`src/rtl/gb_bus_pkg.sv`:
```
// rtl/gb_bus_pkg.sv - shared bus constants and DMA state type for the OAM DMA controller
package gb_bus_pkg;

    localparam logic [15:0] ADDR_DMA_REG = 16'hFF46;
    localparam logic [15:0] HRAM_LO      = 16'hFF80;
    localparam logic [15:0] HRAM_HI      = 16'hFFFE;
    localparam int          OAM_LEN_DEF  = 160;

    typedef enum logic [1:0] {
        IDLE,
        DELAY,
        XFER,
        DRAIN
    } dma_state_t;

endpackage

```
`src/rtl/oam_dma_ctrl_if.sv`:
```
// rtl/oam_dma_ctrl_if.sv - CPU-side and external-side bus bundle around the OAM DMA controller
interface oam_dma_ctrl_if;

    logic [15:0] cpu_A;
    logic [7:0]  cpu_Do;
    logic [7:0]  cpu_Di;
    logic        cpu_wr_n;
    logic        cpu_rd_n;
    logic        cpu_cs_n;
    logic [7:0]  hram_Di;
    logic [15:0] A;
    logic [7:0]  Do;
    logic [7:0]  Di;
    logic        wr_n;
    logic        rd_n;
    logic        cs_n;

    modport master (
        output cpu_A, cpu_Do, cpu_wr_n, cpu_rd_n, cpu_cs_n, hram_Di, Di,
        input  cpu_Di, A, Do, wr_n, rd_n, cs_n
    );

    modport slave (
        input  cpu_A, cpu_Do, cpu_wr_n, cpu_rd_n, cpu_cs_n, hram_Di, Di,
        output cpu_Di, A, Do, wr_n, rd_n, cs_n
    );

endinterface

```
`src/rtl/oam_dma_bus_mux.sv`:
```
// rtl/oam_dma_bus_mux.sv - combinational steering of the external bus and CPU read data
module oam_dma_bus_mux
    import gb_bus_pkg::*;
(
    input  logic        i_dma_active,
    input  logic        i_xfer_rd,
    input  logic [7:0]  i_src_page,
    input  logic [7:0]  i_idx,
    input  logic [7:0]  i_page_reg,
    input  logic [15:0] i_cpu_A,
    input  logic [7:0]  i_cpu_Do,
    input  logic        i_cpu_wr_n,
    input  logic        i_cpu_rd_n,
    input  logic        i_cpu_cs_n,
    input  logic [7:0]  i_hram_Di,
    input  logic [7:0]  i_Di,
    output logic [7:0]  o_cpu_Di,
    output logic [15:0] o_A,
    output logic [7:0]  o_Do,
    output logic        o_wr_n,
    output logic        o_rd_n,
    output logic        o_cs_n
);

    logic w_is_hram;
    logic w_is_dma_reg;

    assign w_is_hram    = (i_cpu_A >= HRAM_LO) && (i_cpu_A <= HRAM_HI);
    assign w_is_dma_reg = (i_cpu_A == ADDR_DMA_REG);

    always_comb begin
        o_cpu_Di = i_Di;
        o_A      = i_cpu_A;
        o_Do     = i_cpu_Do;
        o_wr_n   = i_cpu_wr_n;
        o_rd_n   = i_cpu_rd_n;
        o_cs_n   = i_cpu_cs_n;

        if (w_is_dma_reg) begin
            o_cpu_Di = i_page_reg;
        end else if (w_is_hram) begin
            o_cpu_Di = i_hram_Di;
        end else if (i_dma_active) begin
            o_cpu_Di = 8'hFF;
        end

        // The DMA owns the bus for the whole active window; strobes only assert while reading.
        if (i_dma_active) begin
            o_A    = {i_src_page, i_idx};
            o_wr_n = 1'b1;
            o_rd_n = ~i_xfer_rd;
            o_cs_n = ~i_xfer_rd;
        end
    end

endmodule

```
`src/rtl/oam_dma_ctrl.sv`:
```
// rtl/oam_dma_ctrl.sv - OAM DMA FSM, page register and OAM write port
// Optional OAM_DMA_ECHO_EN folds source pages 0xE0-0xFF down by 0x20 (echo RAM).
module oam_dma_ctrl
    import gb_bus_pkg::*;
#(
    parameter int BYTE_CYCLES = 4,
    parameter int START_DELAY = 4,
    parameter int OAM_LEN     = OAM_LEN_DEF
) (
    input  logic               clock,
    input  logic               reset,
    oam_dma_ctrl_if.slave      bus,
    output logic [7:0]         oam_addr,
    output logic [7:0]         oam_wdata,
    output logic               oam_we,
    output logic               dma_active
);

    localparam int              CYC_W    = $clog2(BYTE_CYCLES);
    localparam int              DLY_W    = $clog2(START_DELAY + 1);
    localparam logic [CYC_W-1:0] CYC_LAST = CYC_W'(BYTE_CYCLES - 1);
    localparam logic [DLY_W-1:0] DLY_LOAD = DLY_W'(START_DELAY - 1);
    localparam logic [7:0]      IDX_LAST = 8'(OAM_LEN - 1);

    dma_state_t       r_state, w_next_state;
    logic [7:0]       r_page;
    logic             r_wr_n_q;
    logic [7:0]       r_idx, w_next_idx;
    logic [CYC_W-1:0] r_cyc, w_next_cyc;
    logic [DLY_W-1:0] r_dly, w_next_dly;
    logic             r_oam_we;
    logic [7:0]       r_oam_addr;
    logic [7:0]       r_oam_wdata;
    logic             w_wr_event;
    logic             w_capture;
    logic [7:0]       w_src_page;

    // Only the first cycle of a low write strobe counts, so a long strobe cannot retrigger.
    assign w_wr_event = ~bus.cpu_cs_n & ~bus.cpu_wr_n & r_wr_n_q & (bus.cpu_A == ADDR_DMA_REG);

`ifdef OAM_DMA_ECHO_EN
    assign w_src_page = (r_page >= 8'hE0) ? (r_page - 8'h20) : r_page;
`else
    assign w_src_page = r_page;
`endif

    always_comb begin
        w_next_state = r_state;
        w_next_idx   = r_idx;
        w_next_cyc   = r_cyc;
        w_next_dly   = r_dly;
        w_capture    = 1'b0;
        if (w_wr_event) begin
            w_next_state = DELAY;
            w_next_dly   = DLY_LOAD;
            w_next_idx   = '0;
            w_next_cyc   = '0;
        end else begin
            case (r_state)
                IDLE: ;
                DELAY: begin
                    if (r_dly == '0) begin
                        w_next_state = XFER;
                        w_next_idx   = '0;
                        w_next_cyc   = '0;
                    end else begin
                        w_next_dly = r_dly - 1'b1;
                    end
                end
                XFER: begin
                    if (r_cyc == CYC_LAST) begin
                        w_capture  = 1'b1;
                        w_next_cyc = '0;
                        w_next_idx = r_idx + 8'd1;
                        if (r_idx == IDX_LAST) begin
                            w_next_state = DRAIN;
                        end
                    end else begin
                        w_next_cyc = r_cyc + 1'b1;
                    end
                end
                DRAIN:   w_next_state = IDLE;
                default: w_next_state = IDLE;
            endcase
        end
    end

    always_ff @(posedge clock) begin
        if (reset) begin
            r_state     <= IDLE;
            r_page      <= 8'hFF;
            r_wr_n_q    <= 1'b1;
            r_idx       <= '0;
            r_cyc       <= '0;
            r_dly       <= '0;
            r_oam_we    <= 1'b0;
            r_oam_addr  <= '0;
            r_oam_wdata <= '0;
        end else begin
            r_state  <= w_next_state;
            r_idx    <= w_next_idx;
            r_cyc    <= w_next_cyc;
            r_dly    <= w_next_dly;
            r_wr_n_q <= bus.cpu_wr_n;
            r_oam_we <= w_capture;
            if (w_wr_event) begin
                r_page <= bus.cpu_Do;
            end
            if (w_capture) begin
                r_oam_addr  <= r_idx;
                r_oam_wdata <= bus.Di;
            end
        end
    end

    assign dma_active = (r_state != IDLE);
    assign oam_we     = r_oam_we;
    assign oam_addr   = r_oam_addr;
    assign oam_wdata  = r_oam_wdata;

    oam_dma_bus_mux u_bus_mux (
        .i_dma_active (dma_active),
        .i_xfer_rd    (r_state == XFER),
        .i_src_page   (w_src_page),
        .i_idx        (r_idx),
        .i_page_reg   (r_page),
        .i_cpu_A      (bus.cpu_A),
        .i_cpu_Do     (bus.cpu_Do),
        .i_cpu_wr_n   (bus.cpu_wr_n),
        .i_cpu_rd_n   (bus.cpu_rd_n),
        .i_cpu_cs_n   (bus.cpu_cs_n),
        .i_hram_Di    (bus.hram_Di),
        .i_Di         (bus.Di),
        .o_cpu_Di     (bus.cpu_Di),
        .o_A          (bus.A),
        .o_Do         (bus.Do),
        .o_wr_n       (bus.wr_n),
        .o_rd_n       (bus.rd_n),
        .o_cs_n       (bus.cs_n)
    );

endmodule

```
`src/flat_wrapper.sv`:
```
// flat-port wrapper written by rule: the top's interface ports become plain ports
module oam_dma_ctrl_flat import gb_bus_pkg::*;
#(
    parameter int BYTE_CYCLES = 4,
    parameter int START_DELAY = 4,
    parameter int OAM_LEN     = OAM_LEN_DEF
)
  (clock, reset, oam_addr, oam_wdata, oam_we, dma_active, bus_cpu_A, bus_cpu_Do, bus_cpu_wr_n, bus_cpu_rd_n, bus_cpu_cs_n, bus_hram_Di, bus_Di, bus_cpu_Di, bus_A, bus_Do, bus_wr_n, bus_rd_n, bus_cs_n);
  oam_dma_ctrl_if bus_i ();
  input  logic clock;
  input  logic reset;
  output logic [7:0] oam_addr;
  output logic [7:0] oam_wdata;
  output logic oam_we;
  output logic dma_active;
  input wire logic [$bits(bus_i.cpu_A)-1:0] bus_cpu_A;
  input wire logic [$bits(bus_i.cpu_Do)-1:0] bus_cpu_Do;
  input wire logic [$bits(bus_i.cpu_wr_n)-1:0] bus_cpu_wr_n;
  input wire logic [$bits(bus_i.cpu_rd_n)-1:0] bus_cpu_rd_n;
  input wire logic [$bits(bus_i.cpu_cs_n)-1:0] bus_cpu_cs_n;
  input wire logic [$bits(bus_i.hram_Di)-1:0] bus_hram_Di;
  input wire logic [$bits(bus_i.Di)-1:0] bus_Di;
  output wire logic [$bits(bus_i.cpu_Di)-1:0] bus_cpu_Di;
  output wire logic [$bits(bus_i.A)-1:0] bus_A;
  output wire logic [$bits(bus_i.Do)-1:0] bus_Do;
  output wire logic [$bits(bus_i.wr_n)-1:0] bus_wr_n;
  output wire logic [$bits(bus_i.rd_n)-1:0] bus_rd_n;
  output wire logic [$bits(bus_i.cs_n)-1:0] bus_cs_n;
  assign bus_i.cpu_A = bus_cpu_A;
  assign bus_i.cpu_Do = bus_cpu_Do;
  assign bus_i.cpu_wr_n = bus_cpu_wr_n;
  assign bus_i.cpu_rd_n = bus_cpu_rd_n;
  assign bus_i.cpu_cs_n = bus_cpu_cs_n;
  assign bus_i.hram_Di = bus_hram_Di;
  assign bus_i.Di = bus_Di;
  assign bus_cpu_Di = bus_i.cpu_Di;
  assign bus_A = bus_i.A;
  assign bus_Do = bus_i.Do;
  assign bus_wr_n = bus_i.wr_n;
  assign bus_rd_n = bus_i.rd_n;
  assign bus_cs_n = bus_i.cs_n;
  oam_dma_ctrl #(.BYTE_CYCLES(BYTE_CYCLES), .START_DELAY(START_DELAY), .OAM_LEN(OAM_LEN)) u_core (.clock(clock), .reset(reset), .bus(bus_i), .oam_addr(oam_addr), .oam_wdata(oam_wdata), .oam_we(oam_we), .dma_active(dma_active));
endmodule
```
`config.mk`:
```
export PLATFORM = ihp-sg13g2
export DESIGN_NAME = oam_dma_ctrl_flat
export DESIGN_NICKNAME = d
export VERILOG_FILES = /design/src/rtl/gb_bus_pkg.sv /design/src/rtl/oam_dma_ctrl_if.sv /design/src/rtl/oam_dma_bus_mux.sv /design/src/rtl/oam_dma_ctrl.sv /design/src/flat_wrapper.sv
export SDC_FILE = /design/constraint.sdc
export NUM_CORES = 1
export LEC_CHECK = 0
export BUFFER_PORTS_ARGS = -buffer_cell sg13g2_buf_2
export CAP_MARGIN = 20
export CORE_MARGIN = 22
export CORE_UTILIZATION = 44
export DETAILED_ROUTE_END_ITERATION = 10
export GPL_ROUTABILITY_DRIVEN = 0
export PLACE_DENSITY = 0.69
export SLEW_MARGIN = 20
export SYNTH_ARGS = -nofsm -noshare
export SYNTH_HDL_FRONTEND = slang
export SYNTH_HIERARCHICAL = 1
export SYNTH_SLANG_ARGS = --single-unit
```
`constraint.sdc`:
```
create_clock -name clock -period 2.5 [get_ports clock]
set_input_delay 0.5 -clock clock [delete_from_list [all_inputs] [get_ports clock]]
set_output_delay 0.5 -clock clock [all_outputs]
set_load 0.1 [all_outputs]
```
=== After elaboration in Yosys (flattened, before gate mapping) ===
Cells that the tools add are included.

* Add/subtract/negate cells: 3
* Multiply operators: 0
* Divide/modulo/power cells: 0
* Magnitude comparators: 2
* Equal/unequal tests: 13
* Shift operators: 0
* Multiplexer cells: 24
* Bitwise logic cells: 7
* Reduce and logical (&&, ||, !) cells: 14

{| class="wikitable"
|+ Operator list
! kind !! number
|-
| 2-to-1 mux 8 bit || 5
|-
| == test 16 bit, second input constant || 1
|-
| >= comparator 16 bit, second input constant || 1
|-
| less-or-equal comparator 16 bit, second input constant || 1
|-
| 2-to-1 mux 16 bit || 1
|-
| 2-to-1 mux 2 bit || 8
|-
| one-hot mux 8 bit (2 select lines) || 1
|-
| != test 3 x 1 -> 1 bit, second input constant || 3
|-
| adder 8 x 1 -> 8 bit, second input constant || 1
|-
| == test 8 bit, second input constant || 1
|-
| != test 2 x 1 -> 1 bit, second input constant || 4
|-
| AND reduction 4 bit || 2
|-
| 2-to-1 mux 1 bit || 7
|-
| == test 2 bit, second input constant || 3
|-
| one-hot mux 2 bit (3 select lines) || 1
|-
| AND reduction 2 bit || 3
|-
| nonzero test 2 bit || 3
|-
| inverter 1 bit || 4
|-
| one-hot mux 2 bit (2 select lines) || 1
|-
| nonzero test 4 bit || 1
|-
| bitwise AND 1 bit || 3
|-
| zero test 3 bit || 1
|-
| AND reduction 3 bit || 1
|-
| nonzero test 3 bit || 1
|-
| other kinds (5) || 5
|}

* Register bits after elaboration: 41
* Bits in latches: 0
* RAM bits: 0
* ROM bits: 0
* Input port bits: 45
* Output and inout port bits: 53
* Logic and storage cells: 74
* Memories kept: 0

=== Logic depth before layout (Yosys ltp) ===
Gate-level depths: netlist (run 1).

* Depth in word-level cells: 6
* Mapped depth: 6
* Gate-level depth less buffers: 5

=== By module ===
The synthesis (run 1) kept the hierarchy.

{| class="wikitable"
|+ By module, submodules not included
! module !! times used !! cells an instance !! area each (um^2) !! seq. area each (um^2)
|-
| oam_dma_ctrl || 1 || 285 || 4383.0 || 2008.5
|-
| oam_dma_bus_mux || 1 || 109 || 1146.7 || 0.0
|}

=== Worst setup path before layout (run 1) ===
OpenSTA, ideal clock, no wires.

* Path type: input -> output
* Start: in bus_cpu_A[15]
* End: out bus_cpu_Di[5]
* Arrival time: 1.722 ns
* Required time: 2.000 ns
* Slack: 0.278 ns
* Cell stages on the path: 5
* Path buffers: 1
* Cells stage by stage: nand4_1 -> nor2_2 -> buf_8 -> a21oi_1 -> o21ai_1

* Cells in the longest elaborated chain, start to end: 4
* Elaborated cells between the ends (all ways): 6
* Those cells by class: 2 x order compare; 1 x eq/ne; 2 x mux; 1 x reduce/logical

{| class="wikitable"
|+ RTL lines
! item !! line !! RTL
|-
| start, declared || flat_wrapper.sv:16 || <nowiki>input wire logic [$bits(bus_i.cpu_A)-1:0] bus_cpu_A;</nowiki>
|-
| >= comparator 16 bit / less-or-equal comparator 16 bit (equally long branches) || oam_dma_bus_mux.sv:28 || <nowiki>assign w_is_hram = (i_cpu_A >= HRAM_LO) && (i_cpu_A <= HRAM_HI);</nowiki>
|-
| logical AND 1 bit || oam_dma_bus_mux.sv:28 ||
|-
| 2-to-1 mux 8 bit || oam_dma_bus_mux.sv:41 || <nowiki>end else if (w_is_hram) begin</nowiki>
|-
| 2-to-1 mux 8 bit (*) || oam_dma_bus_mux.sv:39 || <nowiki>if (w_is_dma_reg) begin</nowiki>
|-
| end, declared || flat_wrapper.sv:23 || <nowiki>output wire logic [$bits(bus_i.cpu_Di)-1:0] bus_cpu_Di;</nowiki>
|}

Every way passes the cells marked *; elsewhere a longest branch is shown, timed or not.

=== Worst setup path after layout (run 1) ===
* Start: in bus_cpu_A[0]
* End: out bus_cpu_Di[4]

Same word-level chain as after synthesis.

==> results.json, run 1 <==
{
  "powerDensity_mw_per_mm2": 203.7,
  "critical_path.top_delay_family": "compound AO/OA/AOI/OAI gates",
  "drc_errors": 0,
  "finClkSkew_ns": 0.005131,
  "crit_fanout": 8,
  "dpl_cell_area_mm2": 0.006630,
  "clockBufferDepth": 2,
  "cts_setup_buffers": 0,
  "cts_hold_buf": 0,
  "overflow": 0,
  "wl_um": 14670,
  "syn_inst": 394,
  "route.vias.total": 3392,
  "postLayoutCoreUtil_pct": 55.45,
  "die_w_um": 156.1,
  "cp.required_ns": 2.00,
  "worst_pin_slew_ns": 0.4270,
  "clkTransAtPathRegs_ns": 0.04,
  "io_pins": 98,
  "grt_setup_unrepaired": "no",
  "fanout_violations": 0,
  "viasPerCell": 6.235,
  "regArea_mm2": 0.002009,
  "slew_headroom_pct": 82.97,
  "max-cap-violations": 0,
  "ys_seq_area_share_pct": 36.32,
  "start_kind": "input pin",
  "max-vdd-ir-drop_mv": 2.592,
  "leakagePower_nw": 362.0,
  "wl_per_cell_um": 26.97,
  "die-area_mm2": 0.02437,
  "drtAntennaViolNets": 0,
  "core_area_mm2": 0.01226,
  "n_fill_cell": 749,
  "critPathMaxStageDelay_ns": 0.39,
  "diodes": 0,
  "worst_hold_path_type": "flop to flop",
  "numCtsBuffers": 9,
  "grt_pass1_vias": 3272,
  "grt_max_degree": 9,
  "dr.pass1.iters": 4,
  "setup_tns_ns": 0,
  "fin_nets": 584,
  "drive_gt1_share_pct": 20.77,
  "htreeDepth": 3,
  "final_cell_mix": "97 x buf_2, 41 x dfrbpq_1, 41 x tiehi, 40 x buf_1, 37 x o21ai_1",
  "grt_antenna_before_repair": 0,
  "slew_viol_final": 0,
  "hold_viol_final": 0,
  "grt_pass1_wl_um": 22010,
  "cp_cell_sequence": "buf_2 > nand4_1 > o21ai_1 > a21oi_1 > o21ai_1 > buf_2",
  "clkLatencyLatePin_ns": 0.23,
  "crit_arrival_ns": 1.63,
  "drt_iter0_drc": 226,
  "avgSynthCellArea_um2": 14.04,
  "fmax_mhz": 469.1,
  "crit_slowest_cell": "nand4_1",
  "syn-cell-area_mm2": 0.005530,
  "setup_viol": 0,
  "die_h_um": 156.1,
  "fin_total_pwr_mw": 1.385,
  "status": "finished clean",
  "multi_input_area_mm2": 0.003034,
  "final.period_utilization_pct": 85.27,
  "syn_to_final_growth_pct": 22.93,
  "place_hpwl_um": 12150,
  "fp-row-count": 29,
  "ys_types": 33,
  "synth_seq_cells": 41,
  "finalCriticalPeriod_ns": 2.132,
  "crit_buf_inv": 2,
  "layout_commonest_cell": "buf_2",
  "yosys_warnings": 5,
  "design_area_mm2": 0.006799,
  "n_tap_cell": 0,
  "ctsResizeCount": 0,
  "root_buffer": "buf_4",
  "clock_sinks": 41,
  "endpoint_kind": "output pin",
  "setup.worst_path.class": "input pin to output pin",
  "initial_utilization_pct": 45.11,
  "gr-usage-all-layers_pct": 8.136,
  "cts_tree": "built",
  "port_buffers": 97
}
## cell usage after synthesis
master,n,area share (%)
or2_2,1,0.20
buf_4,1,0.26
buf_1,35,4.6
nand2b_1,7,1.1
a221oi_1,5,1.3
mux2_2,1,0.36
a21o_1,1,0.23
nor2_1,5,0.66
nor3_2,2,0.59
nor3_1,11,1.8
tiehi,1,0.13
buf_8,2,0.85
nor4_1,22,4.3
nand2_1,5,0.66
dfrbpq_1,41,36
or2_1,29,4.8
o21ai_1,37,6.1
and4_1,2,0.52
nand3_1,33,5.4
a22oi_1,16,3.1
a21oi_1,25,4.1
nand4_1,23,4.5
inv_1,22,2.2
nor2b_1,26,4.3
nor2b_2,1,0.23
and3_1,2,0.46
nor2_2,1,0.20
mux2_1,23,7.5
buf_2,5,0.82
xnor2_1,5,1.3
a21oi_2,1,0.26
nand3b_1,1,0.23
or4_1,2,0.52
## metal layers
layer / vias up / track usage, % / part of all wire [%] / wire length (um)
Metal1: 1708 / - / - / -
Metal2: 1542 / 22.21 / 55 / 8040
Metal3: 138 / 11.52 / 40 / 5900
Metal4: 4 / 0.1524 / 4.8 / 705
Metal5: - / 0 / 0.16 / 24
## power breakdown
| group | internal (mW) | total (mW) | switching, mW |
|---|---|---|---|
| clock network | 0.141 | 0.302 | 0.161 |
| registers | 0.865 | 0.865 | 0.000244 |
| logic | 0.0554 | 0.218 | 0.162 |
| total | 1.06 | 1.39 | 0.324 |
## final timing paths
path / start / endpoint / slack (ns) / cells past startpoint
worst min register to register: u_core/r_dly[2] / u_core/r_dly[2] / 0.30 / 2
worst max-delay path: bus_cpu_A[0] / bus_cpu_Di[4] / 0.37 / 6
worst max register to register: u_core/r_state[0] / u_core/oam_wdata[1] / 0.98 / 7
worst min-delay path: u_core/r_dly[2] / u_core/r_dly[2] / 0.30 / 2
## worst reg2reg max path: cells and delay by family, from the launching register on
| family | cells | stage delay (ns) |
|---|---|---|
| buf+inv | 3 | 0.53 |
| compound gates | 1 | 0.16 |
| simple gates | 3 | 0.53 |
| flops | 1 | 0.19 |
## logic make-up (layout without fill, tap and decap cells)
group                  count (synthesis)  in the layout  share of synthesized area [%]
flip-flops                            41             41                          36.32
AO/OA/AOI/OAI                         85             85                          15.12
buffers and inverters                 65            175                          8.695
AND/OR/NAND/NOR                      173            173                          30.52
other                                  1             41                         0.1312
multiplexers                          24             24                          7.908
XOR/XNOR                               5              5                          1.312
## layout make-up
class,instances,area share (%)
flip-flops and latches,41,29.54
repair buffers,137,17.21
clock inverters,7,0.5604
clock buffers,9,1.922
tie cells,41,4.377
inverters,22,1.761
multi-input cells,287,44.62
## state kept, by name, indices dropped and copies added (netlist names)
signal,count
u_core/r_wr_n_q,1
u_core/r_page,8
u_core/r_state,2
u_core/oam_addr,8
u_core/r_dly,3
u_core/oam_wdata,8
u_core/r_idx,8
u_core/oam_we,1
u_core/r_cyc,2
## through the flow
stage | setup WS [ns] | hold WS [ns] | cells
after global routing | 0.2404 | 0.3268 | 544
final | 0.3682 | 0.3019 | 544
after global placement | 0.4114 | 0.2827 | 528
after CTS | 0.3630 | 0.3047 | 544
after floorplan | 0.2784 | 0.2691 | 434
after detailed placement | 0.3670 | 0.2871 | 528
Note: power is estimated with default switching activity, not from simulation.
==> run 2, diff against run 1 <==
Settings changed: CORE_UTILIZATION 44 to 39, PLACE_DENSITY 0.69 to unset, RECOVER_POWER set to 50.
Clock period 2.5 ns to 2.2 ns, I/O delays scaled along.
==> run 2 against run 1 <==
Register-to-register slack worse by 0.13 ns. Global-route usage is 0.77 points lower. Utilization is 6.9 points lower. Sequential share of layout area is 0.21 points higher. Via count is 0.65% higher. Cell area is 0.72% lower. Clock power is 15% higher. Power is 14% higher. Non-clock buffer count is 2 higher. Largest power group unchanged. Highest routed layer is now Metal4.
==> results.json, run 2 (synthesis results as in run 1) <==
{
  "status": "finished clean",
  "setup_viol": 0,
  "grt_antenna_before_repair": 0,
  "cts_setup_buffers": 0,
  "min_from": "u_core/r_cyc[1]",
  "numCtsBuffers": 9,
  "clock_sinks": 41,
  "reg2regPathDepth": 6,
  "port_buffers": 97,
  "ctsResizeCount": 0,
  "wl_metal2_um": 7812,
  "die_h_um": 163.1,
  "wl_um": 14540,
  "fp-row-count": 31,
  "p_switching_uw": 369.0,
  "dpl_cell_area_mm2": 0.006644,
  "core_area_mm2": 0.01389,
  "slew_headroom_pct": 82.56,
  "cts_tree": "built",
  "cp.required_ns": 1.76,
  "fin_nets": 586,
  "finClkSkew_ns": 0.005081,
  "setup.worst_path.class": "input pin to output pin",
  "gr-usage-all-layers_pct": 7.369,
  "slew_viol_final": 0,
  "final.period_utilization_pct": 90.30,
  "drc_errors": 0,
  "dr.pass1.iters": 5,
  "cts_hold_buf": 0,
  "p_comb_share_pct": 15.5,
  "fmax_mhz": 503.4,
  "wl_per_cell_um": 26.62,
  "root_buffer": "buf_4",
  "finalCriticalPeriod_ns": 1.987,
  "crit_start": "bus_cpu_A[2]",
  "diodes": 0,
  "drtAntennaViolNets": 0,
  "clockBufferDepth": 2,
  "max-vdd-ir-drop_mv": 2.187,
  "route.vias.total": 3414,
  "fanout_violations": 0,
  "dr_wl_metal3_um": 5935,
  "leakagePower_nw": 464.5,
  "grt_setup_unrepaired": "no",
  "reg2reg_setup_slack_ns": 0.85,
  "grt_pass1_wl_um": 22080,
  "p_sw_share_pct": 23.45,
  "layout_commonest_cell": "buf_1",
  "min_path_cells": 2,
  "clockPowerShare_pct": 22.0,
  "r2r_start": "u_core/r_cyc[0]",
  "die-area_mm2": 0.02660,
  "wl_metal4_um": 789,
  "crit_fanout": 8,
  "final_cell_mix": "71 x buf_1, 68 x buf_2, 41 x dfrbpq_1, 41 x tiehi, 37 x o21ai_1",
  "place_hpwl_um": 12070,
  "setup_tns_ns": 0,
  "powerDensity_mw_per_mm2": 233.1,
  "clkLatencyLatePin_ns": 0.23,
  "syn_to_final_growth_pct": 22.05,
  "grt_max_degree": 9,
  "seqPwrFrac_pct": 62.5,
  "worst_hold_path_type": "flop to flop",
  "grt_pass1_vias": 3319,
  "viasPerCell": 6.253,
  "p_int_mw": 1.204,
  "hold_viol_final": 0,
  "postLayoutCoreUtil_pct": 48.58,
  "overflow": 0,
  "endpoint_kind": "output pin",
  "timing.rr.end": "u_core/oam_wdata[2]",
  "start_kind": "input pin",
  "drt_iter0_drc": 267,
  "htreeDepth": 3,
  "max-cap-violations": 0,
  "io_pins": 98,
  "design_area_mm2": 0.006750,
  "initial_utilization_pct": 39.81,
  "clkTransAtPathRegs_ns": 0.05,
  "hold_ws_ns": 0.3299,
  "crit_arrival_ns": 1.55,
  "die_w_um": 163.1,
  "n_tap_cell": 0,
  "drive_gt1_share_pct": 15.02,
  "min_to": "u_core/r_cyc[1]",
  "worst_pin_slew_ns": 0.4372
}
[run 2: changes by cell type in the layout (fill, tap and decap cells not counted), sizes merged]
cell,delta
buf,+2
[run 2: final cells by class]
cell class              instances  area, um2
fillers                       894       7143
clock buffers                   9      130.6
multi-input cells             287       3023
flip-flops and latches         41       2009
inverters                      22      119.8
tie cells                      41      297.6
repair buffers                139       1132
clock inverters                 7      38.10
[run 2: power groups by stage]
stage / registers, mW / clock network, mW / logic, mW
after floorplan: 0.996 / 0 / 0.172
after global placement: 0.996 / 0 / 0.245
after detailed placement: 0.996 / 0 / 0.246
after CTS: 0.983 / 0.357 / 0.246
after global routing: 0.981 / 0.388 / 0.258
final: 0.983 / 0.346 / 0.244
[run 2: worst max-delay path, stage by stage]
cell and delay (ns):
buf_1 0.11, nand3_1 0.16, buf_1 0.19, o21ai_1 0.14, a21oi_1 0.10, o21ai_1 0.14, buf_2 0.25
[run 2: worst max-delay path by stage]
| stage | to | slack [ns] | cells after the start |
|---|---|---|---|
| 6_report | bus_cpu_Di[1] | 0.21 | 7 |
| 5_1_grt | bus_cpu_Di[0] | 0.14 | 7 |
| 4_1_cts | bus_cpu_Di[1] | 0.29 | 7 |
| 3_5_place_dp | bus_cpu_Di[1] | 0.29 | 7 |
| 3_3_place_gp | bus_cpu_Di[1] | 0.34 | 7 |
| 2_1_floorplan | bus_cpu_Di[5] | 0.1 | 5 |
[run 2: layer usage]
| layer | track usage (%) | part of all wire, % | up-vias |
|---|---|---|---|
| Metal1 | - | - | 1705 |
| Metal4 | 0.05198 | 5.4 | 0 |
| Metal5 | 0 | 0 | - |
| Metal3 | 10.85 | 41 | 150 |
| Metal2 | 19.66 | 54 | 1559 |
[run 2: metrics by stage]
stage	power [mW]	cells	setup slack, ns
final	1.573	546	0.2133
after global routing	1.627	546	0.1404
after CTS	1.586	546	0.2904
after detailed placement	1.242	530	0.2910
after global placement	1.241	530	0.3380
after floorplan	1.168	434	0.09838
==> run 3, diff against run 2 <==
Settings changed: RECOVER_POWER 50 to 100.
==> run 3 against run 2 <==
Die area stayed put. First-iteration DRC count grew 16%. Count of clock-buffer cells in the layout unchanged. Non-clock buffer count unchanged. Critical endpoint unchanged. Largest power group unchanged.
==> results.json, run 3 (synthesis results as in run 1) <==
{
  "status": "finished clean",
  "setup.worst_path.class": "input pin to output pin",
  "wl_um": 14530,
  "clockBufferDepth": 2,
  "worst_pin_slew_ns": 0.4529,
  "port_buffers": 97,
  "multi_input_area_mm2": 0.003023,
  "worst_hold_path_type": "flop to flop",
  "crit_start": "bus_cpu_A[2]",
  "gr-usage-metal3_pct": 10.85,
  "start_kind": "input pin",
  "r2r_start": "u_core/r_cyc[0]",
  "ctsResizeCount": 0,
  "slew_headroom_pct": 81.94,
  "finClkSkew_ns": 0.004087,
  "fanout_violations": 0,
  "grt_setup_unrepaired": "no",
  "final_cell_mix": "90 x buf_1, 49 x buf_2, 41 x dfrbpq_1, 41 x tiehi, 37 x o21ai_1",
  "setup_viol": 0,
  "cp.required_ns": 1.76,
  "fin_nets": 586,
  "drtAntennaViolNets": 0,
  "n_tap_cell": 0,
  "viasPerCell": 6.240,
  "clkTransAtPathRegs_ns": 0.05,
  "root_buffer": "buf_4",
  "cts_hold_buf": 0,
  "setup_tns_ns": 0,
  "layout_commonest_cell": "buf_1",
  "place_hpwl_um": 12070,
  "grt.metal2_usage_pct": 19.66,
  "finalCriticalPeriod_ns": 1.973,
  "gr-usage-all-layers_pct": 7.369,
  "clock_sinks": 41,
  "fmax_mhz": 506.9,
  "grt_pass1_wl_um": 22080,
  "fin_total_pwr_mw": 1.568,
  "dr.pass1.iters": 5,
  "wl_per_cell_um": 26.61,
  "numCtsBuffers": 9,
  "reg2reg_setup_slack_ns": 0.85,
  "crit_fanout": 8,
  "cts_setup_buffers": 0,
  "max-vdd-ir-drop_mv": 2.187,
  "diodes": 0,
  "endpoint_kind": "output pin",
  "syn_to_final_growth_pct": 21.42,
  "powerDensity_mw_per_mm2": 233.5,
  "leakagePower_nw": 463.9,
  "grt_pass1_vias": 3319,
  "hold_ws_ns": 0.3297,
  "grt_max_degree": 9,
  "crit_slowest_cell": "buf_2",
  "overflow": 0,
  "die-area_mm2": 0.02660,
  "drive_gt1_share_pct": 11.54,
  "clkLatencyLatePin_ns": 0.23,
  "drc_errors": 0,
  "route.vias.total": 3407,
  "die_h_um": 163.1,
  "max-cap-violations": 0,
  "postLayoutCoreUtil_pct": 48.33,
  "final.period_utilization_pct": 89.67,
  "critPathMaxStageDelay_ns": 0.25,
  "drt_iter0_drc": 311,
  "cts_tree": "built",
  "fp-row-count": 31,
  "grt.busiest_layer": "Metal2",
  "htreeDepth": 3,
  "hold_viol_final": 0,
  "io_pins": 98,
  "grt_antenna_before_repair": 0,
  "critical_path.top_delay_family": "buffers and inverters",
  "crit_buf_inv": 3,
  "grtUsagemetal4_pct": 0.05198,
  "slew_viol_final": 0,
  "cp_cell_sequence": "buf_1 > nand3_1 > buf_1 > o21ai_1 > a21oi_1 > o21ai_1 > buf_2",
  "n_fill_cell": 901,
  "regArea_mm2": 0.002009,
  "initial_utilization_pct": 39.81,
  "die_w_um": 163.1,
  "min_from": "u_core/r_cyc[1]",
  "crit_arrival_ns": 1.53,
  "core_area_mm2": 0.01389
}
==> run 3: cell type report <==
type                            count  share of cell area, %
Clock buffer                        9                  1.945
Clock inverter                      7                 0.5674
Inverter                           22                  1.783
Multi-Input combinational cell    287                  45.01
Sequential cell                    41                  29.91
Tie cell                           41                  4.431
Timing Repair Buffer              139                  16.35
==> run 3: per-stage QoR <==
stage / instances / cell area, um2 / setup WS (ns)
after floorplan: 434 / 5821 / 0.09838
after global placement: 530 / 6644 / 0.3380
after detailed placement: 530 / 6644 / 0.2910
after CTS: 546 / 6813 / 0.2904
after global routing: 546 / 6715 / 0.1404
final: 546 / 6715 / 0.2273
==> run 3: path summary, 6_finish.rpt <==
kind                                             to  cells after the start
worst max-delay path                  bus_cpu_Di[1]                      7
worst min-delay path                u_core/r_cyc[1]                      2
worst max register to register  u_core/oam_wdata[7]                      6
worst min register to register      u_core/r_cyc[1]                      2
==> run 3: worst register-to-register path, stage delays in order, from the launching register on <==
cell and delay, ns:
dfrbpq_1 0.23, nand2_1 0.17, buf_1 0.18, buf_1 0.17
nor4_1 0.27, a22oi_1 0.15, nand3_1 0.06
==> run 3: routing by layer <==
metal | share of wire, % | vias up | wire length (um)
Metal2 | 55 | 1558 | 7986
Metal5 | 0.083 | - | 12
Metal4 | 4.2 | 2 | 608
Metal3 | 41 | 141 | 5920
Metal1 | - | 1706 | -
==> run 3: power by group <==
group	internal, mW	switching, mW
sequential	0.983	0.000327
clock	0.160	0.184
combinational	0.0569	0.183
total	1.20	0.368
